`src/rtl/trap_controller_if.sv`:
```
// CSR file port shared by the trap controller (master) and the single-port CSR file (slave).
// The read data is registered inside the CSR file; ready drops for one cycle on a new read.
interface trap_controller_if #(
    parameter int XLEN = 32
);
    logic [11:0]     raddr;
    logic            we;
    logic [11:0]     waddr;
    logic [XLEN-1:0] wdata;
    logic [XLEN-1:0] rdata;
    logic            ready;

    modport master (
        output raddr, we, waddr, wdata,
        input  rdata, ready
    );

    modport slave (
        input  raddr, we, waddr, wdata,
        output rdata, ready
    );
endinterface

```
`src/rtl/trap_controller.sv`:
```
// Machine-mode trap entry / MRET sequencer: writes mepc and mcause, reads mtvec or mepc
// through the single CSR port, then pulses a PC redirect. Idle traffic passes straight through.
module trap_controller #(
    parameter int XLEN = 32
) (
    input  logic              clk,
    input  logic              reset,
    input  logic              trap_valid,
    input  logic [3:0]        trap_cause,
    input  logic [XLEN-1:0]   trap_pc,
    input  logic              mret_valid,
    input  logic [11:0]       pipe_csr_raddr,
    input  logic              pipe_csr_we,
    input  logic [11:0]       pipe_csr_waddr,
    input  logic [XLEN-1:0]   pipe_csr_wdata,
    trap_controller_if.master csr,
    output logic              trapped,
    output logic              busy,
    output logic              redirect_valid,
    output logic [XLEN-1:0]   redirect_pc
);

    localparam logic [11:0] ADDR_MTVEC  = 12'h305;
    localparam logic [11:0] ADDR_MEPC   = 12'h341;
    localparam logic [11:0] ADDR_MCAUSE = 12'h342;
    localparam logic [XLEN-1:0] ALIGN_MASK = ~XLEN'(3);

    typedef enum logic [2:0] {
        IDLE,
        WR_MEPC,
        WR_MCAUSE,
        RD_MTVEC,
        RD_MEPC,
        REDIRECT
    } state_t;

    state_t          state;
    logic [XLEN-1:0] pc_q;
    logic [3:0]      cause_q;
    logic            rd_wait;

    // NOTE: the latched pc/cause are reset along with the control state so a single
    // async-reset always_ff covers every register; their reset value is never observed.
    always_ff @(posedge clk or posedge reset) begin
        if (reset) begin
            state          <= IDLE;
            pc_q           <= '0;
            cause_q        <= '0;
            rd_wait        <= 1'b0;
            redirect_valid <= 1'b0;
            redirect_pc    <= '0;
        end else begin
            // NOTE: sequential state uses non-blocking assignments so every register
            // samples pre-edge values regardless of statement order.
            case (state)
                IDLE: begin
                    if (trap_valid) begin
                        pc_q    <= trap_pc & ALIGN_MASK;
                        cause_q <= trap_cause;
                        state   <= WR_MEPC;
                    end else if (mret_valid) begin
                        state <= RD_MEPC;
                    end
                end
                WR_MEPC:   state <= WR_MCAUSE;
                WR_MCAUSE: state <= RD_MTVEC;
                RD_MTVEC, RD_MEPC: begin
                    // The first cycle in a read state only presents the address.
                    if (!rd_wait) begin
                        rd_wait <= 1'b1;
                    end else if (csr.ready) begin
                        rd_wait        <= 1'b0;
                        redirect_pc    <= csr.rdata & ALIGN_MASK;
                        redirect_valid <= 1'b1;
                        state          <= REDIRECT;
                    end
                end
                REDIRECT: begin
                    redirect_valid <= 1'b0;
                    state          <= IDLE;
                end
                default: state <= IDLE;
            endcase
        end
    end

    // NOTE: every port signal gets a default before the case so no path infers a latch.
    always_comb begin
        csr.raddr = '0;
        csr.we    = 1'b0;
        csr.waddr = '0;
        csr.wdata = '0;
        case (state)
            IDLE: begin
                csr.raddr = pipe_csr_raddr;
                csr.we    = pipe_csr_we & ~trap_valid & ~mret_valid;
                csr.waddr = pipe_csr_waddr;
                csr.wdata = pipe_csr_wdata;
            end
            WR_MEPC: begin
                csr.we    = 1'b1;
                csr.waddr = ADDR_MEPC;
                csr.wdata = pc_q;
            end
            WR_MCAUSE: begin
                csr.we    = 1'b1;
                csr.waddr = ADDR_MCAUSE;
                csr.wdata = {{(XLEN-4){1'b0}}, cause_q};
            end
            RD_MTVEC: csr.raddr = ADDR_MTVEC;
            RD_MEPC:  csr.raddr = ADDR_MEPC;
            default: ;
        endcase
    end

    assign trapped = (state == WR_MEPC) || (state == WR_MCAUSE);
    assign busy    = (state != IDLE);

endmodule

```
`src/flat_wrapper.sv`:
```
// flat-port wrapper written by rule: the top's interface ports become plain ports
module trap_controller_flat 
#(
    parameter int XLEN = 32
)
  (clk, reset, trap_valid, trap_cause, trap_pc, mret_valid, pipe_csr_raddr, pipe_csr_we, pipe_csr_waddr, pipe_csr_wdata, trapped, busy, redirect_valid, redirect_pc, csr_raddr, csr_we, csr_waddr, csr_wdata, csr_rdata, csr_ready);
  trap_controller_if #(.XLEN(XLEN)) csr_i ();
  input  logic clk;
  input  logic reset;
  input  logic trap_valid;
  input  logic [3:0] trap_cause;
  input  logic [XLEN-1:0] trap_pc;
  input  logic mret_valid;
  input  logic [11:0] pipe_csr_raddr;
  input  logic pipe_csr_we;
  input  logic [11:0] pipe_csr_waddr;
  input  logic [XLEN-1:0] pipe_csr_wdata;
  output logic trapped;
  output logic busy;
  output logic redirect_valid;
  output logic [XLEN-1:0] redirect_pc;
  output wire logic [$bits(csr_i.raddr)-1:0] csr_raddr;
  output wire logic [$bits(csr_i.we)-1:0] csr_we;
  output wire logic [$bits(csr_i.waddr)-1:0] csr_waddr;
  output wire logic [$bits(csr_i.wdata)-1:0] csr_wdata;
  input wire logic [$bits(csr_i.rdata)-1:0] csr_rdata;
  input wire logic [$bits(csr_i.ready)-1:0] csr_ready;
  assign csr_raddr = csr_i.raddr;
  assign csr_we = csr_i.we;
  assign csr_waddr = csr_i.waddr;
  assign csr_wdata = csr_i.wdata;
  assign csr_i.rdata = csr_rdata;
  assign csr_i.ready = csr_ready;
  trap_controller #(.XLEN(XLEN)) u_core (.clk(clk), .reset(reset), .trap_valid(trap_valid), .trap_cause(trap_cause), .trap_pc(trap_pc), .mret_valid(mret_valid), .pipe_csr_raddr(pipe_csr_raddr), .pipe_csr_we(pipe_csr_we), .pipe_csr_waddr(pipe_csr_waddr), .pipe_csr_wdata(pipe_csr_wdata), .csr(csr_i), .trapped(trapped), .busy(busy), .redirect_valid(redirect_valid), .redirect_pc(redirect_pc));
endmodule
```
`config.mk`:
```
export PLATFORM = asap7
export DESIGN_NAME = trap_controller_flat
export DESIGN_NICKNAME = d
export VERILOG_FILES = /design/src/rtl/trap_controller_if.sv /design/src/rtl/trap_controller.sv /design/src/flat_wrapper.sv
export SDC_FILE = /design/constraint.sdc
export NUM_CORES = 1
export LEC_CHECK = 0
export ABC_AREA = 1
export BUFFER_PORTS_ARGS = -buffer_cell BUFx2_ASAP7_75t_R
export CAP_MARGIN = 0
export CORE_UTILIZATION = 49
export CORNER = WC
export DETAILED_ROUTE_END_ITERATION = 6
export GPL_ROUTABILITY_DRIVEN = 0
export GPL_TIMING_DRIVEN = 0
export PLACE_DENSITY = 0.83
export SLEW_MARGIN = 40
export SYNTH_ARGS = -nofsm -noshare
export SYNTH_HDL_FRONTEND = slang
export SYNTH_SLANG_ARGS = --single-unit
```
`constraint.sdc`:
```
# times in ps, capacitances in fF
create_clock -name clk -period 503 [get_ports clk]
set_clock_uncertainty 5 [all_clocks]
set_input_delay 100.6 -clock clk [delete_from_list [all_inputs] [get_ports clk]]
set_output_delay 100.6 -clock clk [all_outputs]
set_load 3 [all_outputs]
```
* Word-level counts from Yosys, hierarchy flattened
Index checks and enable logic that the tools add are counted.
** Storage, ports and cells
- Register bits :: 69
- Output and inout port bits :: 92
** Operators by class
- Eq/ne operators :: 8
- Mux-type cells :: 14
- Bitwise gates (word level) :: 4
- Reductions and logical operators :: 10
** Operators by type and width (number)
- $pmux W32 S3 :: 1
- $pmux W12 S3 :: 2
- $mux W3 :: 4
- $pmux W3 S4 :: 1
- $reduce_and A3 Y1 :: 3
- $eq A3 B2 Y1 const B :: 2
- $eq A3 B3 Y1 const B :: 2
- $mux W1 :: 4
- $pmux W1 S2 :: 2
- $reduce_or A2 Y1 :: 2
- $eq A3 B1 Y1 const B :: 1
- $logic_not A3 Y1 :: 1
- $ne A3 B3 Y1 const B :: 1
- $reduce_bool A3 Y1 :: 1
- $and A1 B1 Y1 :: 2
- $ne A2 B1 Y1 const B :: 1
- $ne A2 B2 Y1 const B :: 1
- $not A1 Y1 :: 2
- $reduce_and A2 Y1 :: 1
- $reduce_bool A2 Y1 :: 1
- $logic_or A1 B1 Y1 :: 1

* Longest topological paths before layout
Gate-level depths: netlist (run 1).
- Depth in word-level cells :: 4
- Mapped depth :: 7

* Worst setup path before layout (run 1)
No wires, ideal clock.
- Path kind :: flip-flop to output port
- From :: register u_core.state[1]
- To :: output port csr_wdata[1]
- Data arrival time :: 353.5 ps
- Required time :: 397.4 ps
- Slack :: 43.9 ps
- Stages on the path, launching flop included :: 8
- Buffers on the path :: 4
- Cell sequence :: DFFASRHQNx1 -> BUFx12f -> NAND2x1 -> NOR2x1 -> BUFx3 -> BUFx3 -> AO32x1 -> BUFx2
** Between the ends
- Word-level cells in the longest chain between the ends :: 2
- Elaborated cells between the ends (all ways) :: 4
- Those cells by class :: eq/ne (2); mux (1); reduce/logical (1)
** RTL lines
- start: declaration :: RTL line trap_controller.sv:37 : state_t state;
- start signal: assignment :: RTL line trap_controller.sv:46 : state <= IDLE;
- start signal: assignment :: RTL line trap_controller.sv:60 : state <= WR_MEPC;
- start signal: assignment :: RTL line trap_controller.sv:62 : state <= RD_MEPC;
- $eq A3 B2 Y1, or another cell as far along :: RTL line trap_controller.sv:93 : case (state)
- $pmux W32 S3 * :: RTL line trap_controller.sv:93
- end: declaration :: RTL line flat_wrapper.sv:25 : output wire logic [$bits(csr_i.wdata)-1:0] csr_wdata;
Every way passes the cells marked *; elsewhere a longest branch is shown, timed or not.

* Final worst setup path (run 1)
- From :: register u_core.state[2]
- To :: output port csr_wdata[6]
Same word-level chain as after synthesis.

==> impl_metrics.yaml, run 1 <==
outcome:
  status: "complete, but fails checks"
  violations: "setup timing"
worst_hold_path:
  min_path_cells: 3
  whs_endpoint: "u_core.redirect_pc[12]"
  hold_path_startpoint: "csr_rdata[12]"
  hold_path_class: "primary input to flip-flop"
logic_synthesis:
  yosysMostFrequentCell: "INVx1"
  syn_area_sq_um: 59.6
  ys.flop_type: "DFFASRHQNx1"
  synthTopCellsByCount: "INVx1, DFFASRHQNx1, BUFx2"
  synthArstFlopShare_pct: 100
  netlist.area_leader.share_pct: 43.9
  yosysWarnings: 1
  yosys-top-cells-area: "DFFASRHQNx1, NAND2x2, OAI21x1, AO21x1, AND3x1"
  post_synth.cell_area_avg_sq_um: 0.138
  syn_inst: 432
  synth_seq_area_share_pct: 43.9
  ys_ff_latch: 69
  ys_types: 26
  synth_top_area_cell: "DFFASRHQNx1"
global_route:
  grt_max_degree: 26
  grt_pass1_wl_mm: 2.51
  grt_pass1_vias: 5125
  overflow: 0
  grt_use_total_pct: 11.6
pwr:
  p_per_area_mw_per_mm2: 11600
  p_leak_nw: 1180
  peakVddDrop_uv: 6500
  power.total_mw: 1.06
clock_network:
  cts_made_buffers: 9
  clk_latency_ps: 89
  clk_pin_slew_ps: 34
  cts_tree: "done"
  ctsHtreeMaxLevel: 3
  cts_root_buf: "BUFx4"
  cts_sinks: 69
  cts_hold_buf: 0
  cts.path.max_buffers: 2
floorplan:
  die_w_um: 13.0
  row_count: 40
  die_height_um: 13.0
  num_io_pins: 222
  core_area_sq_um: 118
  start_util_pct: 50.3
  design.die.area_sq_um: 170
timing:
  min_period_ps: 565
  finalWorstSetupSlack_ps: -62.4
  finalHoldViolations: 0
  period_share_pct: 112
  rsz0062_at_grt: "true"
  fmax_ghz: 1.77
  setup_viol: 59
  hold_slack_ps: 31.1
  max_slew_margin_pct: 71.8
  worst_pin_slew_ps: 90.2
  fin_setup_tns_ps: -2858
  report.final.slew_viol_count: 0
cells_and_area:
  layout-drive-gt1-share_pct: 48.9
  area_delta_synth_final_pct: 52.9
  finish.utilization_pct: 77.0
  fin_nets: 861
  diodes: 0
  fin_area_sq_um: 91.1
setup_path:
  cp_data_arrival_time_ps: 460
  required_ps: 397
  rr_endpoint: "u_core.pc_q[23]"
  rrSetupSlack_ps: 57
  reg2reg_from: "u_core.state[2]"
  startpoint_type: "flip-flop"
  end_kind: "output pin"
  worst-path-max-fanout: 9
  critPathKind: "flip-flop to output pin"
  ff2ff_path_depth: 10
detailed_routing:
  wirelength_mm: 1.67
  num_vias: 5202
  antenna_left: 0
  drtIter0Drc: 124
  routed_via_density: 6.38
  drcViolationCount: 0
  firstDrtPassIters: 3
  wl_per_cell_um: 2.05
flow_run:
  max_cap_violations: 0
placed_design:
  port_buffers: 214
  dp_hpwl_mm: 1.23
  dpl-instance-area_sq_um: 81.4
==> stage by stage <==
step / std cells / worst slack, ps
detailed placement: 798 / -12.6
CTS: 813 / -67.3
floorplan: 501 / 43.9
global route: 816 / -81.5
finish: 816 / -62.4
global placement: 795 / -30.6
==> worst max-delay path by stage <==
stage	to	start	depth (start not counted)
3_5_place_dp	csr_waddr[5]	u_core.state[1]	8
4_1_cts	csr_wdata[27]	u_core.state[1]	8
2_1_floorplan	csr_wdata[1]	u_core.state[1]	7
3_3_place_gp	u_core.pc_q[10]	reset	2
5_1_grt	csr_wdata[30]	u_core.state[2]	8
6_report	csr_wdata[6]	u_core.state[2]	8
==> area by class of cell <==
type	instances	area, sq um
Tap cell	80	2.33
Sequential cell	69	26.2
Tie cell	71	3.11
Clock inverter	1	0.0875
Timing Repair Buffer	249	23.8
Fill cell	518	27.3
Clock buffer	15	1.88
Inverter	74	3.56
Multi-Input combinational cell	223	25.0
Buffer	34	5.25
==> cell families (layout without fill, tap and decap cells) <==
family | after synthesis | count (layout) | synth area share, %
flops | 69 | 69 | 43.9
other cells | 2 | 71 | 0.147
buf+inv | 138 | 373 | 16.0
compound gates | 114 | 114 | 20.2
simple gates | 109 | 109 | 19.7
==> critical path, cell delays in order, from the launching register on <==
cell	delay, ps
DFFASRHQNx1	108
BUFx12f	43
INVx6	20
NOR2x2	24
BUFx6f	36
BUFx3	30
BUFx6f	27
AO32x1	49
BUFx6f	31
==> registers in the layout, indices dropped and copies added, names as in the netlist <==
register               cells
u_core.cause_q             4
u_core.rd_wait             1
u_core.redirect_pc        30
u_core.pc_q               30
u_core.state               3
u_core.redirect_valid      1
==> cell usage in the layout, fill, tap and decap left out, types with 2 or more instances in the layout <==
cell type,Yosys,layout
AND2x4,0,16
NAND2x1,7,6
AND3x1,41,41
BUFx4f,0,2
INVx6,1,2
DFFASRHQNx1,69,69
AO32x1,30,30
NOR2x1,8,5
NOR2x2,0,3
TIEHIx1,1,69
BUFx3,8,14
INVx5,1,2
AO21x1,45,45
BUFx2,47,190
OAI21x1,34,34
BUFx10,0,4
BUFx4,0,9
INVx4,0,2
NAND2x2,30,31
BUFx6f,3,59
OR3x1,2,2
TIELOx1,1,2
NAND3x2,2,2
AOI21x1,3,3
BUFx12f,6,18
INVx1,70,68
AND2x2,18,2
==> per-layer routing <==
| metal | global-route usage [%] | wire length (um) | part of all wire (%) | vias to the layer above |
|---|---|---|---|---|
| M1 | - | - | - | 1905 |
| M3 | 22.2 | 754 | 45 | 498 |
| M5 | 5.19 | 118 | 7.1 | 0 |
| M7 | 0 | 0 | 0 | - |
| M6 | 0 | 0 | 0 | 0 |
| M4 | 5.72 | 278 | 17 | 120 |
| M2 | 24.7 | 519 | 31 | 2679 |
==> power by group <==
group          internal, mW  switching [mW]
registers             0.217          0.0328
logic                 0.370           0.340
clock network        0.0549          0.0436
total                 0.642           0.416
==> what timing repair did <==
item,4_1_cts,5_1_grt
pin swaps,20,19
cloned,5,3
setup endpoints to repair,58,59
gates resized for setup,135,47
setup buffers,15,8
endpoints found under the hold margin,0,0
(Power assumes the default switching activity.)
==> run 2, diff against run 1 <==
--- a/config.mk
+++ b/config.mk
@@ -8,12 +8,13 @@
 export ABC_AREA = 1
 export BUFFER_PORTS_ARGS = -buffer_cell BUFx2_ASAP7_75t_R
 export CAP_MARGIN = 0
-export CORE_UTILIZATION = 49
+export CORE_UTILIZATION = 44
 export CORNER = WC
+export CTS_CLUSTER_DIAMETER = 40
 export DETAILED_ROUTE_END_ITERATION = 6
 export GPL_ROUTABILITY_DRIVEN = 0
 export GPL_TIMING_DRIVEN = 0
-export PLACE_DENSITY = 0.83
+export PLACE_DENSITY = 0.79
 export SLEW_MARGIN = 40
 export SYNTH_ARGS = -nofsm -noshare
 export SYNTH_HDL_FRONTEND = slang
==> constraint.sdc (replaced) <==
# times in ps, capacitances in fF
create_clock -name clk -period 480 [get_ports clk]
set_clock_uncertainty 5 [all_clocks]
set_input_delay 96 -clock clk [delete_from_list [all_inputs] [get_ports clk]]
set_output_delay 96 -clock clk [all_outputs]
set_load 3 [all_outputs]
==> run 2 against run 1 <==
Against the previous run:
- the run still ends with setup timing unresolved
- clock power decreased by 3.8%
- critical path depth unchanged
- core utilization fell by 10 points
- sequential power is 5% higher
- setup slack worse by 19 ps
- cell count shrank 0.12%
- register-to-register slack lost 42 ps
- worst hold slack got worse by 22 ps
- power shrank 1.7%
- global-route usage is 1.1 points lower
- routed wire length fell by 4.9%
- critical endpoint is now csr_wdata[13]
==> impl_metrics.yaml, run 2 (same netlist as run 1, synthesis figures left out) <==
timing:
  finalHoldViolations: 0
  period_share_pct: 117
  setup_viol: 59
  min_period_ps: 561
  worst_pin_slew_ps: 88.6
  report.final.slew_viol_count: 0
  rsz0062_at_grt: "true"
  finalWorstSetupSlack_ps: -81.4
  fmax_ghz: 1.78
  max_slew_margin_pct: 72.3
setup_path:
  slowest_delay_ps: 96
  crit_top_cell: "BUFx6f"
  cp-startpoint: "u_core.state[1]"
  end_kind: "output pin"
  crit_chain: "BUFx12, NAND2x2, NOR2x2, BUFx6f, BUFx6f, BUFx6f, AO32x1, BUFx6f"
  critPathKind: "flip-flop to output pin"
  required_ps: 379
  slowest_stage: "DFFASRHQNx1"
  rrSetupSlack_ps: 15
  worst-path-max-fanout: 6
  reg2reg_from: "u_core.state[0]"
  startpoint_type: "flip-flop"
  ff2ff_path_depth: 8
  rr_endpoint: "u_core.redirect_pc[24]"
  cp_data_arrival_time_ps: 460
global_route:
  grt_max_degree: 24
  grt_use_total_pct: 10.6
  overflow: 0
  grt_pass1_wl_mm: 2.48
  grt_pass1_vias: 5006
clock_network:
  clk_pin_slew_ps: 34
  clk_latency_ps: 90
  cts_sinks: 69
  cts.path.max_buffers: 2
  ctsHtreeMaxLevel: 3
  cts_tree: "done"
  cts_root_buf: "BUFx4"
  cts_made_buffers: 9
worst_hold_path:
  hold_path_class: "primary input to async pin"
floorplan:
  start_util_pct: 45.3
  die_height_um: 13.6
  row_count: 42
  core_area_sq_um: 132
  die_w_um: 13.6
  num_io_pins: 222
  design.die.area_sq_um: 186
detailed_routing:
  drcViolationCount: 0
  wl_per_cell_um: 1.95
  drtIter0Drc: 81
  firstDrtPassIters: 4
  num_vias: 5124
  routed_via_density: 6.29
  wirelength_mm: 1.59
  antenna_left: 0
cells_and_area:
  fin_nets: 856
  fin_area_sq_um: 88.2
  layout_commonest_cell: "BUFx2"
  diodes: 0
  top_regs: "u_core.pc_q x30, u_core.redirect_pc x30, u_core.cause_q x4"
  area_delta_synth_final_pct: 48.0
  layout-drive-gt1-share_pct: 48.8
  layout_common_cells: "BUFx2, DFFASRHQNx1, TIEHIx1, INVx1, BUFx6f"
placed_design:
  dpl-instance-area_sq_um: 81.4
  post-place-ws_ps: -24.8
  port_buffers: 214
  dp_hpwl_mm: 1.24
outcome:
  violations: "setup timing"
  status: "complete, but fails checks"
pwr:
  p_leak_nw: 1090
  peakVddDrop_uv: 4080
  p_per_area_mw_per_mm2: 11800
flow_run:
  max_cap_violations: 0
==> run 2: cell types whose count changed in the layout (fill, tap and decap cells not counted), moves of 2 or more <==
cell	before	now
BUFx10	4	2
INVx3	0	2
AND3x1	41	39
BUFx3	14	18
BUFx2	190	200
AND2x4	16	11
AND3x2	0	2
BUFx8	0	2
BUFx12f	18	10
AND2x2	2	7
BUFx6f	59	46
BUFx12	1	3
==> run 2: per-stage QoR <==
stage | util [%] | instances | hold slack, ps | power, mW | setup TNS (ps)
final | 67.0 | 815 | 9.56 | 1.04 | -3597
after global routing | 67.0 | 815 | 3.84 | 1.08 | -4561
after CTS | 66.4 | 808 | 8.45 | 1.03 | -3584
after detailed placement | 61.8 | 802 | 76.9 | 0.842 | -701
after global placement | 61.3 | 799 | 75.7 | 0.833 | -3655
after floorplan | - | 501 | 73.9 | 0.682 | 0
==> run 2: worst max-delay path by stage <==
stage                          end  slack, ps  depth (start not counted)
floorplan             csr_wdata[1]         26                          7
global placement    u_core.pc_q[7]        -46                          2
detailed placement    csr_raddr[5]        -25                          8
CTS                  csr_wdata[20]        -80                          8
global route         csr_wdata[13]        -97                          8
finish               csr_wdata[13]        -81                          8
==> run 2: metal layers <==
layer,GRT usage (%),vias up,wire length [um]
M2,22.5,2640,525
M6,0,0,0
M4,4.46,115,231
M3,20.1,474,721
M7,0,-,0
M5,5.07,0,110
M1,-,1895,-
==> run 2: what timing repair did <==
action                     CTS  global route
cloned                       5             0
setup endpoints to repair   59            59
pin swaps                   28             7
hold buffers                 0             0
setup buffers               12             6
gates resized for setup    127            14
==> run 2: worst max-delay path: cells and delay by family, from the launching register on <==
kind,cells,cell delay (ps)
flops,1,96
simple gates,2,48
buf+inv,5,174
compound gates,1,49
==> run 2: report_power, final <==
part           switching (mW)  total (mW)  internal, mW
logic                   0.340       0.685         0.344
clock network          0.0459      0.0948        0.0489
registers              0.0340       0.262         0.228
total                   0.420        1.04         0.621
==> run 2: cell type report <==
cell class                      instances  area (sq um)
Fill cell                             659          43.5
Sequential cell                        69          26.2
Multi-Input combinational cell        223          24.7
Timing Repair Buffer                  242          21.7
Buffer                                 36          4.78
Inverter                               74          3.51
Tie cell                               71          3.11
Tap cell                               84          2.45
Clock buffer                           14          1.62
Clock inverter                          2         0.175
